--- config.mk ---
export PLATFORM = asap7
export DESIGN_NAME = countdown_timer_60
export DESIGN_NICKNAME = d
export VERILOG_FILES = /design/src/rtl/countdown_timer_60_pkg.sv /design/src/rtl/countdown_timer_60_bcd_digit_down.sv /design/src/rtl/countdown_timer_60.sv
export SDC_FILE = /design/constraint.sdc
export NUM_CORES = 1
export LEC_CHECK = 0
export BUFFER_PORTS_ARGS = -buffer_cell BUFx2_ASAP7_75t_R
export CAP_MARGIN = 10
export CORE_ASPECT_RATIO = 2
export CORE_MARGIN = 1
export CORE_UTILIZATION = 30
export CORNER = WC
export DETAILED_ROUTE_END_ITERATION = 10
export SYNTH_ARGS = -nofsm -noshare
export SYNTH_HDL_FRONTEND = slang
export SYNTH_SLANG_ARGS = --single-unit
--- constraint.sdc ---
# times in ps, capacitances in fF
create_clock -name clk -period 410 [get_ports clk]
set_clock_uncertainty 5 [all_clocks]
set_input_delay 41 -clock clk [delete_from_list [all_inputs] [get_ports clk]]
set_output_delay 41 -clock clk [all_outputs]
set_load 1 [all_outputs]
--- src/rtl/countdown_timer_60_pkg.sv ---
// Shared timer definitions: FSM state encodings, digit widths, default digit limits and clamp helpers.
// Used by countdown_timer_60 (optional AUTO_RELOAD_EN build) and its sibling up-timer.
package countdown_timer_60_pkg;

    localparam int LOW_W        = 4;
    localparam int HIGH_W       = 3;
    localparam int LOW_MAX_DEF  = 9;
    localparam int HIGH_MAX_DEF = 5;

    typedef enum logic [1:0] {
        ST_IDLE  = 2'd0,
        ST_RUN   = 2'd1,
        ST_PAUSE = 2'd2,
        ST_DONE  = 2'd3
    } timer_state_t;

    function automatic logic [LOW_W-1:0] clamp_low(input logic [LOW_W-1:0] v,
                                                    input logic [LOW_W-1:0] m);
        return (v > m) ? m : v;
    endfunction

    function automatic logic [HIGH_W-1:0] clamp_high(input logic [HIGH_W-1:0] v,
                                                      input logic [HIGH_W-1:0] m);
        return (v > m) ? m : v;
    endfunction

endpackage

--- src/rtl/countdown_timer_60_bcd_digit_down.sv ---
// One loadable down-counting BCD digit; wraps 0 -> MAX on a decrement and flags the borrow.
module bcd_digit_down #(
    parameter int           W   = 4,
    parameter logic [W-1:0] MAX = W'(9)
) (
    input  logic         clk,
    input  logic         reset,
    input  logic         i_dec,
    input  logic         i_load,
    input  logic [W-1:0] i_load_val,
    output logic [W-1:0] o_value,
    output logic         o_borrow
);

    logic [W-1:0] r_value;

    always_ff @(posedge clk) begin
        if (reset) begin
            r_value <= '0;
        end else if (i_load) begin
            r_value <= i_load_val;
        end else if (i_dec) begin
            r_value <= (r_value == '0) ? MAX : (r_value - W'(1));
        end
    end

    assign o_value  = r_value;
    assign o_borrow = i_dec && (r_value == '0);

endmodule

--- src/rtl/countdown_timer_60.sv ---
// Loadable mod-60 BCD countdown timer with run/pause control and a one-cycle done pulse at 00.
// Define AUTO_RELOAD_EN to keep running after expiry and reload the stored preset on the next tick.
module countdown_timer_60
    import countdown_timer_60_pkg::*;
#(
    parameter int LOW_MAX  = LOW_MAX_DEF,
    parameter int HIGH_MAX = HIGH_MAX_DEF
) (
    input  logic              clk,
    input  logic              reset,
    input  logic              enable,
    input  logic              load,
    input  logic [LOW_W-1:0]  preset_low,
    input  logic [HIGH_W-1:0] preset_high,
    input  logic              start,
    input  logic              pause,
    output logic [LOW_W-1:0]  low_digit,
    output logic [HIGH_W-1:0] high_digit,
    output logic              running,
    output logic              done,
    output logic [1:0]        dbg_state
);

    localparam logic [LOW_W-1:0]  LOW_MAX_V  = LOW_W'(LOW_MAX);
    localparam logic [HIGH_W-1:0] HIGH_MAX_V = HIGH_W'(HIGH_MAX);

    timer_state_t      r_state;
    logic [LOW_W-1:0]  r_preset_low;
    logic [HIGH_W-1:0] r_preset_high;
    logic              r_running;
    logic              r_done;

    logic [LOW_W-1:0]  w_low;
    logic [HIGH_W-1:0] w_high;
    logic [LOW_W-1:0]  w_clamp_low;
    logic [HIGH_W-1:0] w_clamp_high;
    logic [LOW_W-1:0]  w_load_low;
    logic [HIGH_W-1:0] w_load_high;
    logic              w_zero;
    logic              w_expire;
    logic              w_preset_zero;
    logic              w_load_ok;
    logic              w_tick;
    logic              w_dec_low;
    logic              w_low_borrow;
    logic              w_high_borrow;
    logic              w_reload;
    logic              w_digit_load;

    assign w_clamp_low   = clamp_low(preset_low, LOW_MAX_V);
    assign w_clamp_high  = clamp_high(preset_high, HIGH_MAX_V);
    assign w_zero        = (w_low == '0) && (w_high == '0);
    assign w_expire      = (w_low == LOW_W'(1)) && (w_high == '0);
    assign w_preset_zero = (r_preset_low == '0) && (r_preset_high == '0);

    // A tick only counts in RUN and when the same cycle is not also pausing.
    assign w_load_ok = load && (r_state != ST_RUN);
    assign w_tick    = (r_state == ST_RUN) && enable && !pause;
    assign w_dec_low = w_tick && !w_zero;

`ifdef AUTO_RELOAD_EN
    assign w_reload = w_tick && w_zero && !w_preset_zero;
`else
    assign w_reload = 1'b0;
`endif

    assign w_digit_load = w_load_ok || w_reload;
    assign w_load_low   = w_load_ok ? w_clamp_low  : r_preset_low;
    assign w_load_high  = w_load_ok ? w_clamp_high : r_preset_high;

    bcd_digit_down #(.W(LOW_W), .MAX(LOW_MAX_V)) u_low (
        .clk        (clk),
        .reset      (reset),
        .i_dec      (w_dec_low),
        .i_load     (w_digit_load),
        .i_load_val (w_load_low),
        .o_value    (w_low),
        .o_borrow   (w_low_borrow)
    );

    bcd_digit_down #(.W(HIGH_W), .MAX(HIGH_MAX_V)) u_high (
        .clk        (clk),
        .reset      (reset),
        .i_dec      (w_low_borrow),
        .i_load     (w_digit_load),
        .i_load_val (w_load_high),
        .o_value    (w_high),
        .o_borrow   (w_high_borrow)
    );

    always_ff @(posedge clk) begin
        if (reset) begin
            r_state       <= ST_IDLE;
            r_running     <= 1'b0;
            r_done        <= 1'b0;
            r_preset_low  <= '0;
            r_preset_high <= '0;
        end else begin
            r_done <= 1'b0;
            case (r_state)
                ST_IDLE, ST_PAUSE: begin
                    if (load) begin
                        r_preset_low  <= w_clamp_low;
                        r_preset_high <= w_clamp_high;
                        r_state       <= ST_IDLE;
                        r_running     <= 1'b0;
                    end else if (start && !pause && !w_zero) begin
                        r_state   <= ST_RUN;
                        r_running <= 1'b1;
                    end
                end
                ST_RUN: begin
                    if (pause) begin
                        r_state   <= ST_PAUSE;
                        r_running <= 1'b0;
                    end else if (enable) begin
                        if (w_expire) begin
                            r_done <= 1'b1;
`ifndef AUTO_RELOAD_EN
                            r_state   <= ST_DONE;
                            r_running <= 1'b0;
`endif
                        end else if (w_zero && !w_reload) begin
                            r_state   <= ST_DONE;
                            r_running <= 1'b0;
                        end
                    end
                end
                ST_DONE: begin
                    if (load) begin
                        r_preset_low  <= w_clamp_low;
                        r_preset_high <= w_clamp_high;
                        r_state       <= ST_IDLE;
                    end
                end
                default: begin
                    r_state   <= ST_IDLE;
                    r_running <= 1'b0;
                end
            endcase
        end
    end

    assign low_digit  = w_low;
    assign high_digit = w_high;
    assign running    = r_running;
    assign done       = r_done;
    assign dbg_state  = r_state;

    logic w_unused;
    assign w_unused = w_high_borrow;

endmodule

Word-level counts from Yosys, hierarchy flattened
Cells that the tools add are included.
{"block": "totals", "regBits": 11, "in_bits": 13, "out_inout_bits": 11, "elab_cells": 65}
{"block": "classes", "add_sub_neg": 2, "order_cmp": 2, "n_eq_ne": 9, "muxes": 24, "bitwise_logic": 2, "n_reduce_logical": 21}
{"op": "$mux W4", "count": 4}
{"op": "$mux W2", "count": 7}
{"op": "$mux W3", "count": 4}
{"op": "$logic_and A1 B1 Y1", "count": 9}
{"op": "$reduce_and A4 Y1", "count": 2}
{"op": "$mux W1", "count": 7}
{"op": "$ne A3 B3 Y1 const B", "count": 2}
{"op": "$pmux W2 S3", "count": 1}
{"op": "$reduce_bool A2 Y1", "count": 3}
{"op": "$eq A2 B2 Y1 const B", "count": 2}
{"op": "$eq A4 B1 Y1 const B", "count": 1}
{"op": "$gt A4 B4 Y1 const B", "count": 1}
{"op": "$logic_not A4 Y1", "count": 1}
{"op": "$ne A4 B4 Y1 const B", "count": 1}
{"op": "$reduce_or A4 Y1", "count": 1}
{"op": "$sub A4 B1 Y4 const B", "count": 1}
{"op": "$gt A3 B3 Y1 const B", "count": 1}
{"op": "$logic_not A3 Y1", "count": 1}
{"op": "$sub A3 B1 Y3 const B", "count": 1}
{"op": "$eq A2 B1 Y1 const B", "count": 1}
{"op": "$logic_not A1 Y1", "count": 2}
{"op": "$logic_not A2 Y1", "count": 1}
{"op": "$ne A2 B1 Y1 const B", "count": 1}
{"op": "$ne A2 B2 Y1 const B", "count": 1}
{"op": "other kinds (3)", "count": 4}

Depth between registers and ports, before layout
Gate-level depths: netlist (run 1).
{"block": "depth", "depth_word": 7, "mapped_depth": 7, "mapped_depth_nobuf": 5}

Modules after synthesis
From an unflattened synthesis (run 1), not the netlist that was laid out.
{"block": "hier_totals", "cells_unflattened": 135, "hier_area_um2": 15.790}
{"mod": "countdown_timer_60", "n_inst": 1, "cells_per_inst": 80, "area_each_um2": 9.287, "seq_area_each_um2": 3.208}
{"mod": "bcd_digit_down (u_low)", "n_inst": 1, "cells_per_inst": 32, "area_each_um2": 3.762, "seq_area_each_um2": 1.166}
{"mod": "bcd_digit_down (u_high)", "n_inst": 1, "cells_per_inst": 23, "area_each_um2": 2.741, "seq_area_each_um2": 0.875}

Least setup slack after synthesis (run 1)
Ideal clock, no wire load.
{"block": "synth_timing", "kind": "reg2reg", "startpoint": "register u_low.r_value[0] (netlist: u_low.o_value[0])", "endpoint": "register u_low.r_value[2] (netlist: u_low.o_value[2])", "setup_ps": 27.6, "t_arrival_ps": 348.1, "required_ps": 377.4, "path_slack_ps": 29.3, "path_stages_with_launch": 8, "path_buffers": 2, "synth_period_minus_slack_ps": 380.7, "cell_sequence": "DFFHQNx1 > BUFx6f > NAND2x2 > OR5x1 > OR3x1 > NAND2x1 > OA211x2 > BUFx2"}
{"block": "synth_via", "elab_chain_len": 5, "word_cells_on_any_way": 9, "cone_classes": "add/sub: 1; mux: 3; reduce/logical: 5"}
{"element": "from (decl)", "line": "countdown_timer_60_bcd_digit_down.sv:15", "source": "logic [W-1:0] r_value;"}
{"element": "from (signal assigned)", "line": "countdown_timer_60_bcd_digit_down.sv:21", "source": "r_value <= i_load_val;"}
{"element": "from (signal assigned)", "line": "countdown_timer_60_bcd_digit_down.sv:23", "source": "r_value <= (r_value == '0) ? MAX : (r_value - W'(1));"}
{"element": "branches (longest 5 deep; another with $sub A4 B1 Y4)"}
Several ways; the timed one is not identified. The select of a mux whose other input is x is not followed.
A chain may end at the register's enable or synchronous reset.

Worst setup path after layout (run 1)
{"block": "layout_timing", "startpoint": "register r_state[0] (netlist: dbg_state[0])", "endpoint": "register u_high.r_value[1] (netlist: u_high.o_value[1])"}
{"block": "layout_via", "elab_chain_len": 6, "word_cells_on_any_way": 9, "cone_classes": "eq/ne: 2; mux: 1; reduce/logical: 6"}
{"element": "from (decl)", "line": "countdown_timer_60.sv:27", "source": "timer_state_t r_state;"}
{"element": "from (signal assigned)", "line": "countdown_timer_60.sv:93", "source": "r_state <= ST_IDLE;"}
{"element": "from (signal assigned)", "line": "countdown_timer_60.sv:105", "source": "r_state <= ST_IDLE;"}
{"element": "from (signal assigned)", "line": "countdown_timer_60.sv:108", "source": "r_state <= ST_RUN;"}
{"element": "$eq A2 B1 Y1", "line": "countdown_timer_60.sv:58", "source": "assign w_tick = (r_state == ST_RUN) && enable && !pause;"}
{"element": "$logic_and A1 B1 Y1 (2 in series)", "line": "countdown_timer_60.sv:58"}
{"element": "$logic_and A1 B1 Y1", "line": "countdown_timer_60.sv:59", "source": "assign w_dec_low = w_tick && !w_zero;"}
{"element": "$logic_and A1 B1 Y1", "line": "countdown_timer_60_bcd_digit_down.sv:28", "source": "assign o_borrow = i_dec && (r_value == '0);"}
{"element": "$reduce_bool A2 Y1 (no source line)"}
{"element": "to (signal assigned)", "line": "countdown_timer_60_bcd_digit_down.sv:21"}
{"element": "to (signal assigned)", "line": "countdown_timer_60_bcd_digit_down.sv:23"}
{"element": "to (decl)", "line": "countdown_timer_60_bcd_digit_down.sv:15"}
Several ways; a longest one is shown, not always the timed one.

==> out/metrics.csv, run 1 <==
stage;metric;value;unit
critical_path;reg2reg_depth;5;
die;io_pins;24;
power_and_ir_drop;switching_share;30.7;%
power_and_ir_drop;power_density;4270;mW/mm^2
drt;wl_per_cell;1.19;microns
critical_path;path_class;reg2reg;
critical_path;arrival;421;ps
grt;track_usage;4.49;%
critical_path;path_max_fanout;8;
critical_path;rrSetupSlack;42;ps
final_layout;final_cell_mix;BUFx2 (36), INVx1 (16), DFFHQNx1 (11);
die;fp.dieW;6.38;microns
logic_synthesis;synth_compound_area_share;24.6;%
clocking;cts_tree;built;
drt;dr.pass1.iters;3;
timing;finalMaxSlewViolations;0;
hold_path;min_path_type;in2reg;
timing;setup_viol;0;
hold_path;hold_end;u_high.o_value[2]$_SDFFE_PP0P_;
clocking;postCtsHoldBufs;1;
timing;min_period_over_period;89.9;%
logic_synthesis;syn_inst;103;
power_and_ir_drop;p_seq_share;43.7;%
logic_synthesis;synthSimpleGateAreaFrac;30.5;%
placed_design;place.gp.congestion;0.527;
placed_design;place_hpwl;189;microns
drt;drt-initial-drc-count;16;
hold_path;min_from;preset_high[2];
power_and_ir_drop;p_sw;0.0197;mW
drt;via_per_inst;4.93;
clocking;cts.clk_slew.worst_paths;36;ps
critical_path;crit_required;463;ps
timing;slew-limit-headroom;71.3;%
power_and_ir_drop;p_int;0.0444;mW
power_and_ir_drop;p_leak;168;nW
grt;grt_max_degree;10;
logic_synthesis;synth.top_cell.area_share;27.9;%
die;die_area;68.5;sq um
timing;hold_viol_final;0;
timing;tns;0;ps
critical_path;cp-end-kind;register;
logic_synthesis;syn-num-nets;116;
job;maxCapViolations;0;
drt;wl;230;microns
final_layout;layout-drive-gt1-share;40.8;%
hold_path;worstHoldPathCells;3;
grt;grt-ovfl-total;0;
critical_path;start_kind;register;
logic_synthesis;synth_comb_area_leader;simple AND/OR/NAND/NOR gates;
grt;grt_pass1_vias;933;
logic_synthesis;seq_area_frac_synth;27.9;%
logic_synthesis;yosysWarnings;1;
power_and_ir_drop;irDropWorstVdd;1.21;mV
clocking;clock_latency;61;ps
drt;ant_nets;0;
clocking;clock_path_buffers;2;
logic_synthesis;syn_area;11.5;sq um
logic_synthesis;synthAdderAreaFrac;0;%
logic_synthesis;synth_xor_area_share;1.52;%
clocking;cts_made_buffers;3;
power_and_ir_drop;power_frac_clock;25.9;%
clocking;root_buffer;BUFx2;
placed_design;port_buffers;23;
critical_path;critical_path.startpoint;dbg_state[0]$_SDFFE_PP0P_;
timing;max_freq;2710;MHz
logic_synthesis;synth_ff_type;DFFHQNx1;
critical_path;r2r-end;u_high.o_value[1]$_SDFFE_PP0P_;
run_status;status;finished, final reports clean;
power_and_ir_drop;combPwrFrac;30.4;%
critical_path;r2r-start;dbg_state[0]$_SDFFE_PP0P_;
drt;wl_m4;21;microns
timing;rsz0062_at_grt;false;
die;core_area;37.3;sq um
logic_synthesis;ys_top_cells_by_area;DFFHQNx1 (28%), AO21x1 (6.1%), AOI21x1 (6.1%);
final_layout;nets;144;
logic_synthesis;synth_top_cell_by_area;DFFHQNx1;
drt;drcViolationCount;0;
die;die_h;10.8;microns
logic_synthesis;postSynthAreaPerCell;0.112;sq um
final_layout;final_common_cell;BUFx2;
final_layout;syn2layout_area_growth;30.8;%
final_layout;n_antenna_cell;0;
timing;period_minus_slack;368;ps
die;start_util;30.8;%
die;num_rows;32;
clocking;cts_resized;0;
drt;wl_m3;106;microns
logic_synthesis;synth-seq-cells;11;
clocking;clock-sinks;11;
logic_synthesis;ys_types;21;
clocking;htreeDepth;1;
drt;wl_m2;93;microns
drt;vias;956;
timing;tightestPinTransition;91.7;ps
clocking;cts_setup_buffers;0;
logic_synthesis;synthArstFlopShare;0;%
grt;grt_pass1_wl;392;microns
timing;worst_hold_slack;14.2;ps
==> how the worst max path moves through the flow <==
stage                                                end  slack (ps)  depth (start not counted)
after floorplan            u_low.o_value[2]$_SDFFE_PP0P_          29                          7
after global placement         dbg_state[1]$_SDFFE_PP0P_          49                          5
after detailed placement   u_low.o_value[1]$_SDFFE_PP0P_          47                          5
after CTS                 u_high.o_value[1]$_SDFFE_PP0P_          44                          5
after global routing      u_high.o_value[1]$_SDFFE_PP0P_          28                          5
final                     u_high.o_value[1]$_SDFFE_PP0P_          42                          5
==> cell type report <==
class / instances / area [sq um]
fill: 210 / 22.3
multi-input combinational: 65 / 6.50
sequential: 11 / 3.21
timing repair buffer: 32 / 2.33
tap: 64 / 1.87
inverter: 18 / 0.831
clock buffer: 4 / 0.292
==> Yosys cell counts, types with 2 or more instances <==
library cell,instances
NOR2x1,2
OAI21x1,2
BUFx6f,4
OR5x1,2
DFFHQNx1,11
OA21x2,6
INVx1,16
AND3x1,7
OA211x2,5
NAND2x1,8
BUFx2,5
AOI21x1,6
OR2x2,3
AND5x1,3
AO21x1,8
AND4x1,4
OR3x1,7
==> critical path, cell delays in order (launching register included) <==
cell and delay (ps):
DFFHQNx1 116, INVx2 38, AO21x1 61, OAI21x1 41, OA211x2 66, OA21x2 37
==> layer usage <==
layer / vias up / part of all wire (%) / global-route usage [%]
M1: 402 / - / -
M2: 490 / 40 / 9.69
M3: 56 / 46 / 8.30
M4: 8 / 9.1 / 1.94
M5: 0 / 3.5 / 2.16
M6: 0 / 0 / 0
M7: - / 0 / 0
==> metrics by stage <==
step | cell area, sq um | total power, mW | utilization (%) | instances | setup slack [ps]
2_1_floorplan | 11.5 | 0.0445 | - | 103 | 29.3
3_3_place_gp | 14.7 | 0.0486 | 39.3 | 189 | 49.2
3_5_place_dp | 14.7 | 0.0485 | 39.3 | 189 | 47.5
4_1_cts | 15.0 | 0.0645 | 40.3 | 194 | 44.4
5_1_grt | 15.0 | 0.0664 | 40.3 | 194 | 28.0
6_report | 15.0 | 0.0642 | 40.3 | 194 | 41.6
==> power groups by stage <==
stage | clock network [mW] | logic, mW | registers [mW]
floorplan | 0 | 0.0156 | 0.0289
global placement | 0 | 0.0196 | 0.0290
detailed placement | 0 | 0.0195 | 0.0290
CTS | 0.0167 | 0.0197 | 0.0280
global route | 0.0176 | 0.0207 | 0.0281
finish | 0.0166 | 0.0195 | 0.0280
==> kinds of logic after synthesis <==
logic type                count (synthesis)
DFF                                      11
and+or+nand+nor                          37
xor gates and xnor gates                  1
buffers and inverters                    27
AOI/OAI and AO/OA                        27
==> state kept, by name, summed over array words and instances (netlist names) <==
signal,flops
u_low.o_value,4
u_high.o_value,3
dbg_state,2
running,1
done,1
No activity file was read; power rests on OpenSTA's default activity.
==> run 2, diff against run 1 <==
- PLACE_DENSITY_LB_ADDON: default -> 0.05
==> out/metrics.csv, run 2 (synthesis gave the netlist of run 1 again) <==
stage;metric;value;unit;change
clocking;clock_path_buffers;2;;unchanged
timing;max_freq;2630;MHz;-3.0%
critical_path;arrival;416;ps;-5 ps
grt;use_m2;8.87;%;-0.82 points
timing;setup_viol;0;;unchanged
critical_path;path_max_fanout;9;;+1
power_and_ir_drop;power_density;4280;mW/mm^2;+0.31%
die;start_util;30.8;%;unchanged
timing;finalMaxSlewViolations;0;;unchanged
die;io_pins;24;;unchanged
critical_path;reg2reg_depth;5;;unchanged
placed_design;placed_area;14.7;sq um;unchanged
timing;hold_viol_final;0;;unchanged
grt;busiest_layer;M3;;
power_and_ir_drop;power;0.0641;mW;-0.18%
critical_path;cp_cell_sequence;INVx2 > AND4x1 > AND4x1 > OA21x2 > OA21x2;;
timing;rsz0062_at_grt;false;;
drt;wl;237;microns;+3.0%
timing;tightestPinTransition;111;ps;+19.5 ps
die;core_area;37.3;sq um;unchanged
placed_design;place.gp.congestion;0.494;;-6.4%
die;fp.dieW;6.38;microns;unchanged
timing;period_minus_slack;380;ps;+11.2 ps
drt;wl_per_cell;1.23;microns;+3.6%
clocking;clock-sinks;11;;unchanged
hold_path;min_path_type;in2reg;;
clocking;htreeDepth;1;;unchanged
clocking;cts_resized;0;;unchanged
grt;grt_pass1_wl;389;microns;-0.77%
timing;tns;0;ps;unchanged
timing;worst_hold_slack;1.81;ps;-12.4 ps
placed_design;place_hpwl;195;microns;+3.3%
final_layout;multi_input_area;6.50;sq um;unchanged
drt;drcViolationCount;0;;unchanged
critical_path;cp-end-kind;register;;
grt;grt_util_m3;8.94;%;+0.64 points
critical_path;crit_path_top_delay_cell;DFFHQNx1;;
final_layout;post-route-cell-area;15.0;sq um;-0.48%
job;maxCapViolations;0;;unchanged
timing;slew-limit-headroom;65.2;%;-6.1 points
placed_design;port_buffers;23;;unchanged
clocking;root_buffer;BUFx2;;
final_layout;nets;143;;-0.69%
grt;gr-usage-m4;1.57;%;-0.36 points
critical_path;cp_slowest_stage_delay;124;ps;+8 ps
drt;wl_m2;88;microns;-5.4%
final_layout;final_common_cell;BUFx2;;
grt;grt_pass1_vias;957;;+2.6%
final_layout;layout-drive-gt1-share;40.3;%;-0.46 points
clocking;cts_setup_buffers;0;;unchanged
timing;min_period_over_period;92.6;%;+2.7 points
power_and_ir_drop;irDropWorstVdd;1.12;mV;-7.7%
clocking;postCtsHoldBufs;0;;-1
critical_path;r2r-start;dbg_state[0]$_SDFFE_PP0P_;;
critical_path;path_class;reg2reg;;
drt;drt-initial-drc-count;5;;-11
clocking;clock_latency;61;ps;about the same
drt;wl_m4;17;microns;-19%
die;die_h;10.8;microns;unchanged
hold_path;min_from;reset;;
final_layout;final_cell_mix;BUFx2 (35), INVx1 (16), DFFHQNx1 (11);;
run_status;status;finished, final reports clean;;
clocking;cts.clk_slew.worst_paths;35;ps;about the same
final_layout;final_core_util;40.1;%;-0.20 points
critical_path;start_kind;register;;
drt;vias;972;;+1.7%
grt;track_usage;4.45;%;-0.043 points
final_layout;nFillCells;223;;+6.2%
drt;ant_nets;0;;unchanged
hold_path;hold_end;running$_SDFFE_PP0P_;;
die;die_area;68.5;sq um;unchanged
power_and_ir_drop;p_leak;167;nW;-0.83%
hold_path;worstHoldPathCells;2;;-1
final_layout;syn2layout_area_growth;30.2;%;
critical_path;r2r-end;u_low.o_value[1]$_SDFFE_PP0P_;;
drt;via_per_inst;5.04;;+2.2%
final_layout;largest_reg_flops;4;;unchanged
drt;dr.pass1.iters;2;;-1
grt;grt_max_degree;10;;unchanged
drt;wl_m3;118;microns;+11%
final_layout;layout.area.seq;3.21;sq um;unchanged
die;num_rows;32;;unchanged
final_layout;n_antenna_cell;0;;unchanged
grt;grt-ovfl-total;0;;unchanged
clocking;cts_tree;built;;
critical_path;rrSetupSlack;30;ps;-11 ps
clocking;cts_made_buffers;3;;unchanged
critical_path;crit_required;446;ps;-17 ps
==> run 2: cell types whose count changed in the layout (fill, tap and decap cells not counted) <==
cell / delta
BUFx2: -1
==> run 2: worst max-delay path by stage <==
stage	from	end	slack [ps]
after floorplan	u_low.o_value[0]$_SDFFE_PP0P_	u_low.o_value[2]$_SDFFE_PP0P_	29
final	dbg_state[0]$_SDFFE_PP0P_	u_low.o_value[1]$_SDFFE_PP0P_	30
after global placement	dbg_state[0]$_SDFFE_PP0P_	u_low.o_value[1]$_SDFFE_PP0P_	38
after detailed placement	dbg_state[0]$_SDFFE_PP0P_	u_low.o_value[1]$_SDFFE_PP0P_	39
after CTS	dbg_state[0]$_SDFFE_PP0P_	u_low.o_value[1]$_SDFFE_PP0P_	34
after global routing	dbg_state[0]$_SDFFE_PP0P_	u_low.o_value[1]$_SDFFE_PP0P_	24
==> run 2: cell type report <==
class,count,area share [%]
Multi-Input combinational cell,65,43.5
Sequential cell,11,21.4
Timing Repair Buffer,31,15.1
Tap cell,64,12.5
Inverter,18,5.56
Clock buffer,4,1.95
==> run 2: critical path, delay by kind of cell, from the launching register on <==
kind	cells	cell delay (ps)
flops	1	124
buf+inv	1	40
simple gates	2	128
compound gates	2	62
==> run 2: through the flow <==
step,worst slack (ps),cells
4_1_cts,33.7,193
2_1_floorplan,29.3,103
3_3_place_gp,38.3,189
3_5_place_dp,38.6,189
6_report,30.4,193
5_1_grt,23.8,193
==> run 2: where the power goes <==
part,internal (mW),total [mW],leakage [nW],switching [mW]
logic,0.00983,0.0195,134,0.00956
registers,0.0268,0.0281,29.7,0.00129
clock network,0.00768,0.0164,3.77,0.00875
==> run 2: metal layers <==
metal | up-vias | share of wire, %
M1 | 400 | -
M2 | 503 | 37
M3 | 53 | 50
M4 | 16 | 7.2
M5 | 0 | 5.5
M6 | 0 | 0
M7 | - | 0
